===== src/rtl/cpu_types_pkg.sv =====
// Shared CPU-side types: word width, RAM handshake states and the memory arbiter FSM states.
package cpu_types_pkg;

  localparam int unsigned WORD_W = 32;

  typedef logic [WORD_W-1:0] word_t;

  typedef enum logic [1:0] {
    FREE   = 2'd0,
    BUSY   = 2'd1,
    ACCESS = 2'd2,
    ERROR  = 2'd3
  } ramstate_t;

  typedef enum logic [1:0] {
    IDLE  = 2'd0,
    DATA  = 2'd1,
    INSTR = 2'd2
  } arb_state_t;

endpackage


===== src/rtl/mem_arbiter_if.sv =====
// Bundle of the data port, both icache ports and the RAM port seen by mem_arbiter.
interface mem_arbiter_if;
  import cpu_types_pkg::*;

  logic       dREN;
  logic       dWEN;
  word_t      daddr;
  word_t      dstore;
  logic       dwait;
  word_t      dload;

  logic [1:0] iREN;
  word_t      iaddr [2];
  logic [1:0] iwait;
  word_t      iload;

  logic       ramREN;
  logic       ramWEN;
  word_t      ramaddr;
  word_t      ramstore;
  word_t      ramload;
  ramstate_t  ramstate;
  logic       err;

  // Arbiter side.
  modport slave (
    input  dREN, dWEN, daddr, dstore, iREN, iaddr, ramload, ramstate,
    output dwait, dload, iwait, iload, ramREN, ramWEN, ramaddr, ramstore, err
  );

  // Requester / RAM environment side.
  modport master (
    output dREN, dWEN, daddr, dstore, iREN, iaddr, ramload, ramstate,
    input  dwait, dload, iwait, iload, ramREN, ramWEN, ramaddr, ramstore, err
  );

endinterface


===== src/rtl/rr_select.sv =====
// Two-way round-robin pick: the core at ptr_i wins if it requests, else the other one.
module rr_select (
  input  logic [1:0] req_i,
  input  logic       ptr_i,
  output logic       gnt_idx_o,
  output logic       any_o
);

  assign any_o     = |req_i;
  assign gnt_idx_o = req_i[ptr_i] ? ptr_i : ~ptr_i;

endmodule


===== src/rtl/mem_arbiter.sv =====
// Single-port RAM arbiter: data port over two round-robin icaches, with a starvation guard
// that forces one instruction grant after STARVE_LIMIT data grants while iREN is pending.
module mem_arbiter
  import cpu_types_pkg::*;
#(
  parameter int unsigned STARVE_LIMIT = 4
) (
  input logic          CLK,
  input logic          nRST,
  mem_arbiter_if.slave bus
);

  localparam int unsigned CntW = $clog2(STARVE_LIMIT + 2);

  arb_state_t    state_q;
  logic          rr_ptr_q;
  logic          igrant_q;
  logic          ram_ren_q;
  logic          ram_wen_q;
  logic [CntW-1:0] starve_cnt_q;
  word_t         addr_q;
  word_t         store_q;

  logic dreq;
  logic ireq;
  logic sel_idx;
  logic starve_hit;
  logic done;

  rr_select u_rr_select (
    .req_i     (bus.iREN),
    .ptr_i     (rr_ptr_q),
    .gnt_idx_o (sel_idx),
    .any_o     (ireq)
  );

  assign dreq       = bus.dREN | bus.dWEN;
  assign starve_hit = (starve_cnt_q == CntW'(STARVE_LIMIT));
  assign done       = (state_q != IDLE) &&
                      ((bus.ramstate == ACCESS) || (bus.ramstate == ERROR));

  always_ff @(posedge CLK or negedge nRST) begin
    if (!nRST) begin
      state_q      <= IDLE;
      rr_ptr_q     <= 1'b0;
      igrant_q     <= 1'b0;
      ram_ren_q    <= 1'b0;
      ram_wen_q    <= 1'b0;
      starve_cnt_q <= '0;
      addr_q       <= '0;
      store_q      <= '0;
    end else begin
      unique case (state_q)
        IDLE: begin
          if (ireq && (!dreq || starve_hit)) begin
            state_q   <= INSTR;
            igrant_q  <= sel_idx;
            addr_q    <= bus.iaddr[sel_idx];
            ram_ren_q <= 1'b1;
            ram_wen_q <= 1'b0;
          end else if (dreq) begin
            // A simultaneous read and write request is serviced as a write.
            state_q   <= DATA;
            addr_q    <= bus.daddr;
            store_q   <= bus.dstore;
            ram_ren_q <= ~bus.dWEN;
            ram_wen_q <= bus.dWEN;
          end
        end
        DATA: begin
          if (done) begin
            state_q   <= IDLE;
            ram_ren_q <= 1'b0;
            ram_wen_q <= 1'b0;
            if (!ireq) begin
              starve_cnt_q <= '0;
            end else if (!starve_hit) begin
              starve_cnt_q <= starve_cnt_q + CntW'(1);
            end
          end
        end
        INSTR: begin
          if (done) begin
            state_q      <= IDLE;
            ram_ren_q    <= 1'b0;
            ram_wen_q    <= 1'b0;
            rr_ptr_q     <= ~igrant_q;
            starve_cnt_q <= '0;
          end
        end
        default: begin
          state_q   <= IDLE;
          ram_ren_q <= 1'b0;
          ram_wen_q <= 1'b0;
        end
      endcase
    end
  end

  assign bus.ramREN   = ram_ren_q;
  assign bus.ramWEN   = ram_wen_q;
  assign bus.ramaddr  = addr_q;
  assign bus.ramstore = store_q;

  // Wait pulses and read data follow ramstate combinationally in the completion cycle.
  always_comb begin
    bus.dwait = 1'b1;
    bus.iwait = 2'b11;
    bus.dload = '0;
    bus.iload = '0;
    bus.err   = 1'b0;
    if (done) begin
      bus.err = (bus.ramstate == ERROR);
      if (state_q == DATA) begin
        bus.dwait = 1'b0;
        bus.dload = bus.ramload;
      end else begin
        bus.iwait[igrant_q] = 1'b0;
        bus.iload           = bus.ramload;
      end
    end
  end

endmodule


===== src/flat_wrapper.sv =====
// flat-port wrapper written by rule: the top's interface ports become plain ports
module mem_arbiter_flat import cpu_types_pkg::*;
#(
  parameter int unsigned STARVE_LIMIT = 4
)
  (CLK, nRST, bus_dREN, bus_dWEN, bus_daddr, bus_dstore, bus_iREN, bus_iaddr, bus_ramload, bus_ramstate, bus_dwait, bus_dload, bus_iwait, bus_iload, bus_ramREN, bus_ramWEN, bus_ramaddr, bus_ramstore, bus_err);
  mem_arbiter_if bus_i ();
  input logic CLK;
  input logic nRST;
  input wire logic [$bits(bus_i.dREN)-1:0] bus_dREN;
  input wire logic [$bits(bus_i.dWEN)-1:0] bus_dWEN;
  input wire logic [$bits(bus_i.daddr)-1:0] bus_daddr;
  input wire logic [$bits(bus_i.dstore)-1:0] bus_dstore;
  input wire logic [$bits(bus_i.iREN)-1:0] bus_iREN;
  input wire logic [$bits(bus_i.iaddr)-1:0] bus_iaddr;
  input wire logic [$bits(bus_i.ramload)-1:0] bus_ramload;
  input wire logic [$bits(bus_i.ramstate)-1:0] bus_ramstate;
  output wire logic [$bits(bus_i.dwait)-1:0] bus_dwait;
  output wire logic [$bits(bus_i.dload)-1:0] bus_dload;
  output wire logic [$bits(bus_i.iwait)-1:0] bus_iwait;
  output wire logic [$bits(bus_i.iload)-1:0] bus_iload;
  output wire logic [$bits(bus_i.ramREN)-1:0] bus_ramREN;
  output wire logic [$bits(bus_i.ramWEN)-1:0] bus_ramWEN;
  output wire logic [$bits(bus_i.ramaddr)-1:0] bus_ramaddr;
  output wire logic [$bits(bus_i.ramstore)-1:0] bus_ramstore;
  output wire logic [$bits(bus_i.err)-1:0] bus_err;
  assign bus_i.dREN = bus_dREN;
  assign bus_i.dWEN = bus_dWEN;
  assign bus_i.daddr = bus_daddr;
  assign bus_i.dstore = bus_dstore;
  assign bus_i.iREN = bus_iREN;
  assign bus_i.iaddr = {>>{bus_iaddr}};
  assign bus_i.ramload = bus_ramload;
  assign bus_i.ramstate = bus_ramstate;
  assign bus_dwait = bus_i.dwait;
  assign bus_dload = bus_i.dload;
  assign bus_iwait = bus_i.iwait;
  assign bus_iload = bus_i.iload;
  assign bus_ramREN = bus_i.ramREN;
  assign bus_ramWEN = bus_i.ramWEN;
  assign bus_ramaddr = bus_i.ramaddr;
  assign bus_ramstore = bus_i.ramstore;
  assign bus_err = bus_i.err;
  mem_arbiter #(.STARVE_LIMIT(STARVE_LIMIT)) u_core (.CLK(CLK), .nRST(nRST), .bus(bus_i));
endmodule

===== config.mk =====
export PLATFORM = asap7
export DESIGN_NAME = mem_arbiter_flat
export DESIGN_NICKNAME = d
export VERILOG_FILES = /design/src/rtl/cpu_types_pkg.sv /design/src/rtl/mem_arbiter_if.sv /design/src/rtl/rr_select.sv /design/src/rtl/mem_arbiter.sv /design/src/flat_wrapper.sv
export SDC_FILE = /design/constraint.sdc
export NUM_CORES = 1
export LEC_CHECK = 0
export BUFFER_PORTS_ARGS = -buffer_cell BUFx4_ASAP7_75t_R
export CORE_UTILIZATION = 40
export CORNER = TC
export CTS_CLUSTER_DIAMETER = 25
export DETAILED_ROUTE_END_ITERATION = 8
export PLACE_DENSITY = 0.73
export SLEW_MARGIN = 20
export SYNTH_ARGS = -nofsm -noshare
export SYNTH_HDL_FRONTEND = slang
export SYNTH_SLANG_ARGS = --single-unit

===== constraint.sdc =====
# times in ps, capacitances in fF
create_clock -name CLK -period 280 [get_ports CLK]
set_clock_uncertainty 10 [all_clocks]
set_input_delay 42 -clock CLK [delete_from_list [all_inputs] [get_ports CLK]]
set_output_delay 42 -clock CLK [all_outputs]
set_load 5 [all_outputs]

==> results of run 1 <==
==> final cells by class <==
| type | instances | area (µm²) | area share, % |
|---|---|---|---|
| inverters | 77 | 3.44 | 3.05 |
| clock inverters | 6 | 0.539 | 0.479 |
| tie cells | 73 | 3.19 | 2.83 |
| multi-input cells | 333 | 33.6 | 29.8 |
| repair buffers | 379 | 40.5 | 36.0 |
| flip-flops and latches | 73 | 27.7 | 24.6 |
| clock buffers | 9 | 0.919 | 0.815 |
| well taps | 94 | 2.74 | 2.43 |
==> sequential cells by signal (all words and copies together) (netlist names) <==
name,flops
u_core.bus.ramREN,1
u_core.bus.ramWEN,1
u_core.bus.ramaddr,32
u_core.bus.ramstore,32
u_core.igrant_q,1
u_core.rr_ptr_q,1
u_core.starve_cnt_q,3
u_core.state_q,2
==> repair_timing <==
item                                    in CTS  in global routing
hold buffers                                35                  0
endpoints found under the setup margin      69                 86
pin swaps                                    2                  3
setup buffers                                4                  5
gates resized for setup                    109                 18
hold endpoints to repair                    43                  0
cloned                                       6                  0
==> worst register-to-register path: stages, from the launching register on <==
cell	delay, ps
DFFASRHQNx1	67
BUFx3	26
NAND2x2	11
BUFx6f	19
AO221x2	51
BUFx6f	36
NAND2x1	19
OA21x2	23
==> layer usage <==
metal  share of wire (%)  up-vias  routed length, µm  global-route usage [%]
M5                   7.4        0                171                    5.95
M4                    15      158                359                    7.51
M6                     0        0                  0                       0
M7                     0        -                  0                       0
M3                    47      636               1090                    24.2
M1                     -     2556                  -                       -
M2                    30     3598                697                    23.2
==> power by group <==
group          leakage [nW]  internal [mW]  switching (mW)
sequential             13.6          0.550          0.0825
combinational          92.6          0.912           0.920
clock                  1.71         0.0693           0.119
==> cell families after synthesis <==
group / synth area share, %
other cells: 0.0653
flops: 41.3
buf+inv: 10.9
xor+xnor: 0.240
compound gates: 17.7
simple gates: 29.8
==> cell usage in the layout, fill, tap and decap left out, types with 2 or more instances in the layout <==
| cell | instances |
|---|---|
| AND2x2 | 13 |
| AND2x4 | 23 |
| AND3x1 | 67 |
| AND3x4 | 2 |
| AO21x1 | 3 |
| AO21x2 | 2 |
| AO32x1 | 2 |
| BUFx12f | 4 |
| BUFx2 | 35 |
| BUFx3 | 18 |
| BUFx4 | 273 |
| BUFx6f | 57 |
| DFFASRHQNx1 | 73 |
| INVx1 | 73 |
| INVx2 | 3 |
| INVx3 | 4 |
| INVx5 | 2 |
| NAND2x1 | 39 |
| NOR2x1 | 5 |
| OA211x2 | 33 |
| OA21x2 | 68 |
| OR3x1 | 35 |
| OR4x1 | 33 |
| TIEHIx1 | 73 |
==> final timing paths <==
check	startpoint	endpoint	slack, ps
worst max-delay path	u_core.state_q[1]	bus_dload[23]	-31
worst min-delay path	nRST	u_core.bus.ramaddr[16]	2
worst max register to register	u_core.state_q[0]	u_core.bus.ramstore[15]	2
worst min register to register	u_core.starve_cnt_q[2]	u_core.starve_cnt_q[2]	48
max in group asynchronous	nRST	u_core.bus.ramstore[10]	192
min in group CLK	bus_dstore[30]	u_core.bus.ramstore[30]	10
==> through the flow <==
stage	hold slack, ps	utilization [%]	instances	TNS, ps
final	1.58	68.8	1044	-1837
after floorplan	10.8	-	602	0
after global routing	5.18	68.8	1044	-2494
after CTS	8.81	67.9	1040	-1899
after global placement	46.7	63.0	980	0
after detailed placement	48.9	63.0	980	0
==> results.md, run 1 <==
* Status: finished, violations left
* Failing checks: negative setup slack
* IO buf count at 301
* Area leader, netlist: DFFASRHQNx1
* Synth Flop Type: DFFASRHQNx1
* DRT Wirelength at 2.32 mm
* Gate Count Post-Synth at 530
* Mean Syn Cell Area at 0.126 µm²
* Die X at 14.9 µm
* Hpwl dp at 1.75 mm
* Global-route wire length before repair at 3.50 mm
* R2R depth at 7
* CP Depth at 5
* Layout filler cell count at 892
* Max cap viols at 0
* Buffers & Inverters on Critical Path at 3
* Share of layout cells above drive strength 1 at 57.3%
* Share of the synthesized area in the top cell type at 41.3%
* Area grow syn2layout at 68.3%
* CTS H-tree lvls at 3
* RSZ-0062 raised after global routing: true
* Core area at 164 µm²
* Top delay family on crit path: buffers and inverters
* CTS Sinks at 73
* Pwr Total at 2.65 mW
* Nets at 1114
* Power per cell area at 23500 nW/µm²
* Die Ht at 14.9 µm
* Vias in the first global route at 6751
* Largest cells by area after synthesis: DFFASRHQNx1 (41%), OA21x2 (10%), AND3x1 (9.0%), OA211x2 (5.7%), NAND2x1 (5.1%)
* DR pass1 iterations at 4
* Leakage power at 108 nW
* CTS tree: built
* Max clock buf depth at 2
* DR DRC count at 0
* CP max stage delay at 64 ps
* DP Area at 103 µm²
* Number of I/O pins at 302
* Wire per inst at 2.22 µm
* CTS root buffer: BUFx4
* Final hold violations at 0
* Vias per cell at 6.66
* Final setup fails at 68
* Tot GR Track Use at 12.3%
* CP required at 228 ps
* Synth cell types at 27
* CTS clk-pin slew, worst paths at 25 ps
* Starting Density at 40.9%
* Sequential share of the synthesized area at 41.3%
* Crit path cell chain: BUFx3 > AND3x4 > BUFx6f > AND2x2 > BUFx6f
* Yosys reg bits at 73
* Final ANT Viol Nets at 0
* Worst setup EP type: output port
* Slew @ Worst Pin at 215 ps
* Final setup margin at -31.1 ps
* Site row count at 47
* GPL Wtd Cong at 0.644
* Highest clock rate at 3.21 GHz
* Tmin final at 311 ps
* WP data arrival at 259 ps
* Worst hold path class: in2async
* Skew-Pair Late Insertion Delay at 64 ps
* Post-synth top cells: INVx1 (76), DFFASRHQNx1 (73), AND3x1 (69), OA21x2 (68), NAND2x1 (39)
* Final period util at 111%
* Iter 0 DRT Violations at 112
* Synth warnings at 1
* Fin area at 113 µm²
* Place WS at 5.48 ps
* Grt ovf at 0
* Max-slew violation count at 0
* Rel. slew slack at 32.9%
* Fraction of registers with async set/reset at 100%
* # diodes at 0
* Peak fanout along the critical path at 7
* CP startpoint kind: flop
* Cell area after synthesis at 67.0 µm²
* Most frequent cell after synthesis: INVx1
* CTS buffer count at 9
* Worst ir drop on vdd at 5.90 mV
* Critical path class: reg2out
* Most frequent CP cell: BUFx6f
* Largest net degree at the start of global routing at 74
* Via count at 6948
* Die area at 223 µm²
* Slowest stage cell on the critical path: DFFASRHQNx1
No activity file was read; power rests on OpenSTA's default activity.
==> run 2: changes to the inputs <==
--- a/config.mk
+++ b/config.mk
@@ -6,6 +6,7 @@
 export NUM_CORES = 1
 export LEC_CHECK = 0
 export BUFFER_PORTS_ARGS = -buffer_cell BUFx4_ASAP7_75t_R
+export CORE_ASPECT_RATIO = 1.2
 export CORE_UTILIZATION = 40
 export CORNER = TC
 export CTS_CLUSTER_DIAMETER = 25
==> results.md, run 2 (same netlist as run 1, synthesis figures left out) <==
* Worst setup EP type: flop (was output port)
* Status: finished, violations left (unchanged)
* Number of I/O pins at 302 (unchanged)
* CP max stage delay at 73 ps (was 64 ps)
* Most frequent CP cell: BUFx6f (unchanged)
* GPL Wtd Cong at 0.667 (was 0.644)
* Vias per cell at 6.63 (was 6.66)
* Crit path cell chain: BUFx3 > BUFx6f > NAND2x2 > AO21x2 > BUFx6f > OR4x1 > OA211x2 (was BUFx3 > AND3x4 > BUFx6f > AND2x2 > BUFx6f)
* Rel. slew slack at 37.0% (was 32.9%)
* Worst hold path class: in2async (unchanged)
* Worst Setup SP: u_core.state_q[1] (unchanged)
* Core area at 165 µm² (was 164 µm²)
* Worst r2r src: u_core.state_q[1] (was u_core.state_q[0])
* CTS tree: built (unchanged)
* Final period util at 109% (was 111%)
* Tot GR Track Use at 11.9% (was 12.3%)
* Die X at 13.8 µm (was 14.9 µm)
* Power per cell area at 24200 nW/µm² (was 23500 nW/µm²)
* WHS at 5.10 ps (was 1.58 ps)
* Slowest stage cell on the critical path: DFFASRHQNx1 (unchanged)
* CTS clk-pin slew, worst paths at 25 ps (about the same)
* Placed Instances at 988 (was 980)
* Area grow syn2layout at 76.1% (was 68.3%)
* Fin area at 118 µm² (was 113 µm²)
* Iter 0 DRT Violations at 102 (was 112)
* Final setup fails at 134 (was 68)
* Worst ir drop on vdd at 5.70 mV (was 5.90 mV)
* Final ANT Viol Nets at 0 (unchanged)
* Die area at 223 µm² (about the same)
* CP required at 328 ps (was 228 ps)
* Vias in the first global route at 6825 (was 6751)
* Nets at 1124 (was 1114)
* Share of layout cells above drive strength 1 at 59.6% (was 57.3%)
* Place WS at 17.0 ps (was 5.48 ps)
* Failing checks: negative setup slack (unchanged)
* Starting Density at 40.5% (was 40.9%)
* CTS H-tree lvls at 3 (unchanged)
* Hpwl dp at 1.69 mm (was 1.75 mm)
* Max-slew violation count at 0 (unchanged)
* Fin cells at 1065 (was 1044)
* CTS Sinks at 73 (unchanged)
* Tmin final at 305 ps (was 311 ps)
* Global-route wire length before repair at 3.43 mm (was 3.50 mm)
* Most common cell after layout, fill and taps aside: BUFx4 (unchanged)
* DRT Wirelength at 2.39 mm (was 2.32 mm)
* Fin Setup TNS at -2034 ps (was -1837 ps)
* # diodes at 0 (unchanged)
* Die Ht at 16.2 µm (was 14.9 µm)
* Leakage power at 118 nW (was 108 nW)
* DP Area at 103 µm² (about the same)
* Max clock buf depth at 2 (unchanged)
* Skew-Pair Late Insertion Delay at 63 ps (was 64 ps)
* RSZ-0062 raised after global routing: true (unchanged)
* Max cap viols at 0 (unchanged)
* IO buf count at 301 (unchanged)
* WP data arrival at 352 ps (was 259 ps)
* Peak fanout along the critical path at 16 (was 7)
* CP startpoint kind: flop (unchanged)
* Most frequent cells in the layout: BUFx4 (242), BUFx6f (95), INVx1 (74) (was BUFx4 (273), INVx1 (73), DFFASRHQNx1 (73), TIEHIx1 (73), OA21x2 (68))
* Final hold violations at 0 (unchanged)
* Critical path class: reg2reg (was reg2out)
* Highest clock rate at 3.28 GHz (was 3.21 GHz)
* Grt ovf at 0 (unchanged)
* Final setup margin at -24.5 ps (was -31.1 ps)
* Slew @ Worst Pin at 202 ps (was 215 ps)
* DR pass1 iterations at 4 (unchanged)
* Largest net degree at the start of global routing at 74 (unchanged)
* Site row count at 52 (was 47)
* Wire per inst at 2.25 µm (was 2.22 µm)
* Via count at 7057 (was 6948)
* CTS buffer count at 9 (unchanged)
* CTS root buffer: BUFx4 (unchanged)
* DR DRC count at 0 (unchanged)
==> run 2: cell types whose count changed in the layout (fill, tap and decap cells not counted), sizes merged <==
cell	previous run	this run
BUF	388	401
AO21	5	4
INV	83	82
==> run 2: timing repair <==
action                                  CTS  global route
setup buffers                             4             8
hold endpoints to repair                 41             0
pin swaps                                22            11
endpoints found under the setup margin   68           132
gates resized for setup                 168            83
hold buffers                             35             0
cloned                                    4            10
==> run 2: stage by stage <==
step | power [mW] | utilization (%)
6_report | 2.85 | 71.3
3_3_place_gp | 2.28 | 62.3
4_1_cts | 2.63 | 68.3
2_1_floorplan | 1.81 | -
5_1_grt | 2.93 | 71.3
3_5_place_dp | 2.29 | 62.3
==> run 2: layout make-up <==
| cell class | count | area (µm²) |
|---|---|---|
| Clock buffer | 11 | 1.20 |
| Clock inverter | 5 | 0.467 |
| Fill cell | 831 | 47.4 |
| Inverter | 77 | 3.43 |
| Multi-Input combinational cell | 332 | 35.1 |
| Sequential cell | 73 | 27.7 |
| Tap cell | 104 | 3.03 |
| Tie cell | 73 | 3.19 |
| Timing Repair Buffer | 390 | 43.8 |
==> run 2: path summary, 6_finish.rpt <==
| path | to | depth (start not counted) | slack [ps] |
|---|---|---|---|
| hold reg to reg | u_core.starve_cnt_q[2] | 1 | 47 |
| hold / removal | u_core.bus.ramaddr[15] | 2 | 5 |
| setup reg to reg | u_core.bus.ramaddr[3] | 7 | -25 |
| max in group asynchronous | u_core.bus.ramaddr[25] | 2 | 194 |
| min in group CLK | u_core.bus.ramstore[19] | 3 | 12 |
| setup / recovery | u_core.bus.ramaddr[3] | 7 | -25 |
==> run 2: per-layer routing <==
layer | GRT usage (%) | wire length [µm]
M7 | 0 | 0
M6 | 0 | 0
M5 | 6.50 | 196
M4 | 6.37 | 329
M3 | 23.8 | 1130
M2 | 22.2 | 738
==> run 2: critical path, delay by kind of cell, from the launching register on <==
family	cells	cell delay, ps
flops	1	73
simple gates	2	48
compound gates	2	85
buf+inv	3	78
==> run 2: power by group <==
part	internal (mW)	total, mW	switching (mW)
clock network	0.0858	0.205	0.119
logic	1.02	2.00	0.975
registers	0.551	0.649	0.0981
total	1.66	2.85	1.19
==> run 3: changes to the inputs <==
--- a/config.mk
+++ b/config.mk
@@ -6,12 +6,12 @@
 export NUM_CORES = 1
 export LEC_CHECK = 0
 export BUFFER_PORTS_ARGS = -buffer_cell BUFx4_ASAP7_75t_R
-export CORE_ASPECT_RATIO = 1.2
 export CORE_UTILIZATION = 40
 export CORNER = TC
 export CTS_CLUSTER_DIAMETER = 25
 export DETAILED_ROUTE_END_ITERATION = 8
 export PLACE_DENSITY = 0.73
+export SKIP_LAST_GASP = 1
 export SLEW_MARGIN = 20
 export SYNTH_ARGS = -nofsm -noshare
 export SYNTH_HDL_FRONTEND = slang
==> results.md, run 3 (same netlist as run 1, synthesis figures left out) <==
* CTS clk-pin slew, worst paths at 25 ps (about the same)
* Routed M3 length at 1.09 mm (was 1.13 mm)
* GPL Wtd Cong at 0.644 (was 0.667)
* RSZ-0062 raised after global routing: true (unchanged)
* Site row count at 47 (was 52)
* DR pass1 iterations at 4 (unchanged)
* Number of I/O pins at 302 (unchanged)
* Vias in the first global route at 6750 (was 6825)
* CTS tree: built (unchanged)
* CTS Sinks at 73 (unchanged)
* Share of layout cells above drive strength 1 at 57.2% (was 59.6%)
* R2R Setup Slk at 3 ps (was -25 ps)
* Slew @ Worst Pin at 218 ps (was 202 ps)
* Final setup fails at 68 (was 134)
* Max clock buf depth at 2 (unchanged)
* Tot GR Track Use at 12.3% (was 11.9%)
* Die area at 223 µm² (about the same)
* CP max stage delay at 64 ps (was 73 ps)
* Largest net degree at the start of global routing at 74 (unchanged)
* Iter 0 DRT Violations at 109 (was 102)
* Status: finished, violations left (unchanged)
* Vias per cell at 6.65 (was 6.63)
* Skew-Pair Late Insertion Delay at 64 ps (was 63 ps)
* WL M2 at 698 µm (was 738 µm)
* Most frequent cells in the layout: BUFx4 (273), INVx1 (73), DFFASRHQNx1 (73), TIEHIx1 (73), OA21x2 (68) (was BUFx4 (242), BUFx6f (95), INVx1 (74))
* CP required at 228 ps (was 328 ps)
* # diodes at 0 (unchanged)
* Top delay family on crit path: buffers and inverters (was compound AO/OA/AOI/OAI gates)
* M4 WL at 355 µm (was 329 µm)
* WP data arrival at 259 ps (was 352 ps)
* Hpwl dp at 1.75 mm (was 1.69 mm)
* Nets at 1114 (was 1124)
* Global-route wire length before repair at 3.50 mm (was 3.43 mm)
* Critical path class: reg2out (was reg2reg)
* DP Area at 103 µm² (about the same)
* Crit path cell chain: BUFx3 > AND3x4 > BUFx6f > AND2x2 > BUFx6f (was BUFx3 > BUFx6f > NAND2x2 > AO21x2 > BUFx6f > OR4x1 > OA211x2)
* Buffers & Inverters on Critical Path at 3 (unchanged)
* IO buf count at 301 (unchanged)
* CTS root buffer: BUFx4 (unchanged)
* Place WS at 5.48 ps (was 17.0 ps)
* DRT Wirelength at 2.32 mm (was 2.39 mm)
* CP startpoint kind: flop (unchanged)
* DR DRC count at 0 (unchanged)
* Die Ht at 14.9 µm (was 16.2 µm)
* Most common cell after layout, fill and taps aside: BUFx4 (unchanged)
* Max cap viols at 0 (unchanged)
* Wire per inst at 2.22 µm (was 2.25 µm)
* Slowest stage cell on the critical path: DFFASRHQNx1 (unchanged)
* WHS at 1.25 ps (was 5.10 ps)
* Most frequent CP cell: BUFx6f (unchanged)
* Tmin final at 311 ps (was 305 ps)
* Leakage power at 108 nW (was 118 nW)
* Failing checks: negative setup slack (unchanged)
* Die X at 14.9 µm (was 13.8 µm)
* Worst ir drop on vdd at 5.90 mV (was 5.70 mV)
* Starting Density at 40.9% (was 40.5%)
* Area grow syn2layout at 68.2% (was 76.1%)
* Final hold violations at 0 (unchanged)
* Fin area at 113 µm² (was 118 µm²)
* CTS H-tree lvls at 3 (unchanged)
* Pwr Total at 2.65 mW (was 2.85 mW)
* Power per cell area at 23500 nW/µm² (was 24200 nW/µm²)
* Rel. slew slack at 32.0% (was 37.0%)
* Worst setup EP type: output port (was flop)
* Grt ovf at 0 (unchanged)
* Max-slew violation count at 0 (unchanged)
* Core area at 164 µm² (was 165 µm²)
* Highest clock rate at 3.21 GHz (was 3.28 GHz)
* Via count at 6946 (was 7057)
* CTS buffer count at 9 (unchanged)
* Final ANT Viol Nets at 0 (unchanged)
* Worst hold path class: in2async (unchanged)
* Final period util at 111% (was 109%)
* Peak fanout along the critical path at 7 (was 16)
* Final setup margin at -31.2 ps (was -24.5 ps)
## run 3: worst paths after layout
kind	from	end	cells after the start
min in group CLK	bus_dstore[30]	u_core.bus.ramstore[30]	3
worst max register to register	u_core.state_q[0]	u_core.bus.ramstore[15]	7
worst min register to register	u_core.starve_cnt_q[2]	u_core.starve_cnt_q[2]	1
worst min-delay path	nRST	u_core.bus.ramaddr[16]	2
max in group asynchronous	nRST	u_core.bus.ramstore[10]	2
worst max-delay path	u_core.state_q[1]	bus_dload[23]	5
## run 3: area by class of cell
class | instances | area [µm²]
clock inverters | 6 | 0.539
well taps | 94 | 2.74
inverters | 77 | 3.44
repair buffers | 379 | 40.5
tie cells | 73 | 3.19
flip-flops and latches | 73 | 27.7
clock buffers | 9 | 0.919
fillers | 891 | 51.1
multi-input cells | 333 | 33.6
## run 3: where the power goes
group / internal (mW) / switching, mW
logic: 0.911 / 0.920
clock network: 0.0693 / 0.119
registers: 0.550 / 0.0829
## run 3: metrics by stage
| step | util, % | std cells | setup TNS [ps] |
|---|---|---|---|
| finish | 68.8 | 1044 | -1838 |
| global route | 68.8 | 1044 | -2495 |
| CTS | 67.9 | 1040 | -1899 |
| detailed placement | 63.0 | 980 | 0 |
| global placement | 63.0 | 980 | 0 |
| floorplan | - | 602 | 0 |
## run 3: worst reg2reg max path: stages, from the launching register on
cell,delay (ps)
DFFASRHQNx1,67
BUFx3,26
NAND2x2,11
BUFx6f,19
AO221x2,51
BUFx6f,36
NAND2x1,19
OA21x2,23
## run 3: what timing repair did
action                                  CTS  global route
endpoints found under the setup margin   69            86
setup buffers                             4             5
resized for setup                       109            17
gates cloned                              6             0
hold buffers                             35             0
endpoints found under the hold margin    43             0
pin swaps                                 2             3
## run 3: metal layers
layer / up-vias / share of wire, % / track usage (%)
M7: - / 0 / 0
M6: 0 / 0 / 0
M5: 0 / 7.5 / 5.95
M4: 158 / 15 / 7.51
M3: 618 / 47 / 24.2
M2: 3614 / 30 / 23.2
M1: 2556 / - / -
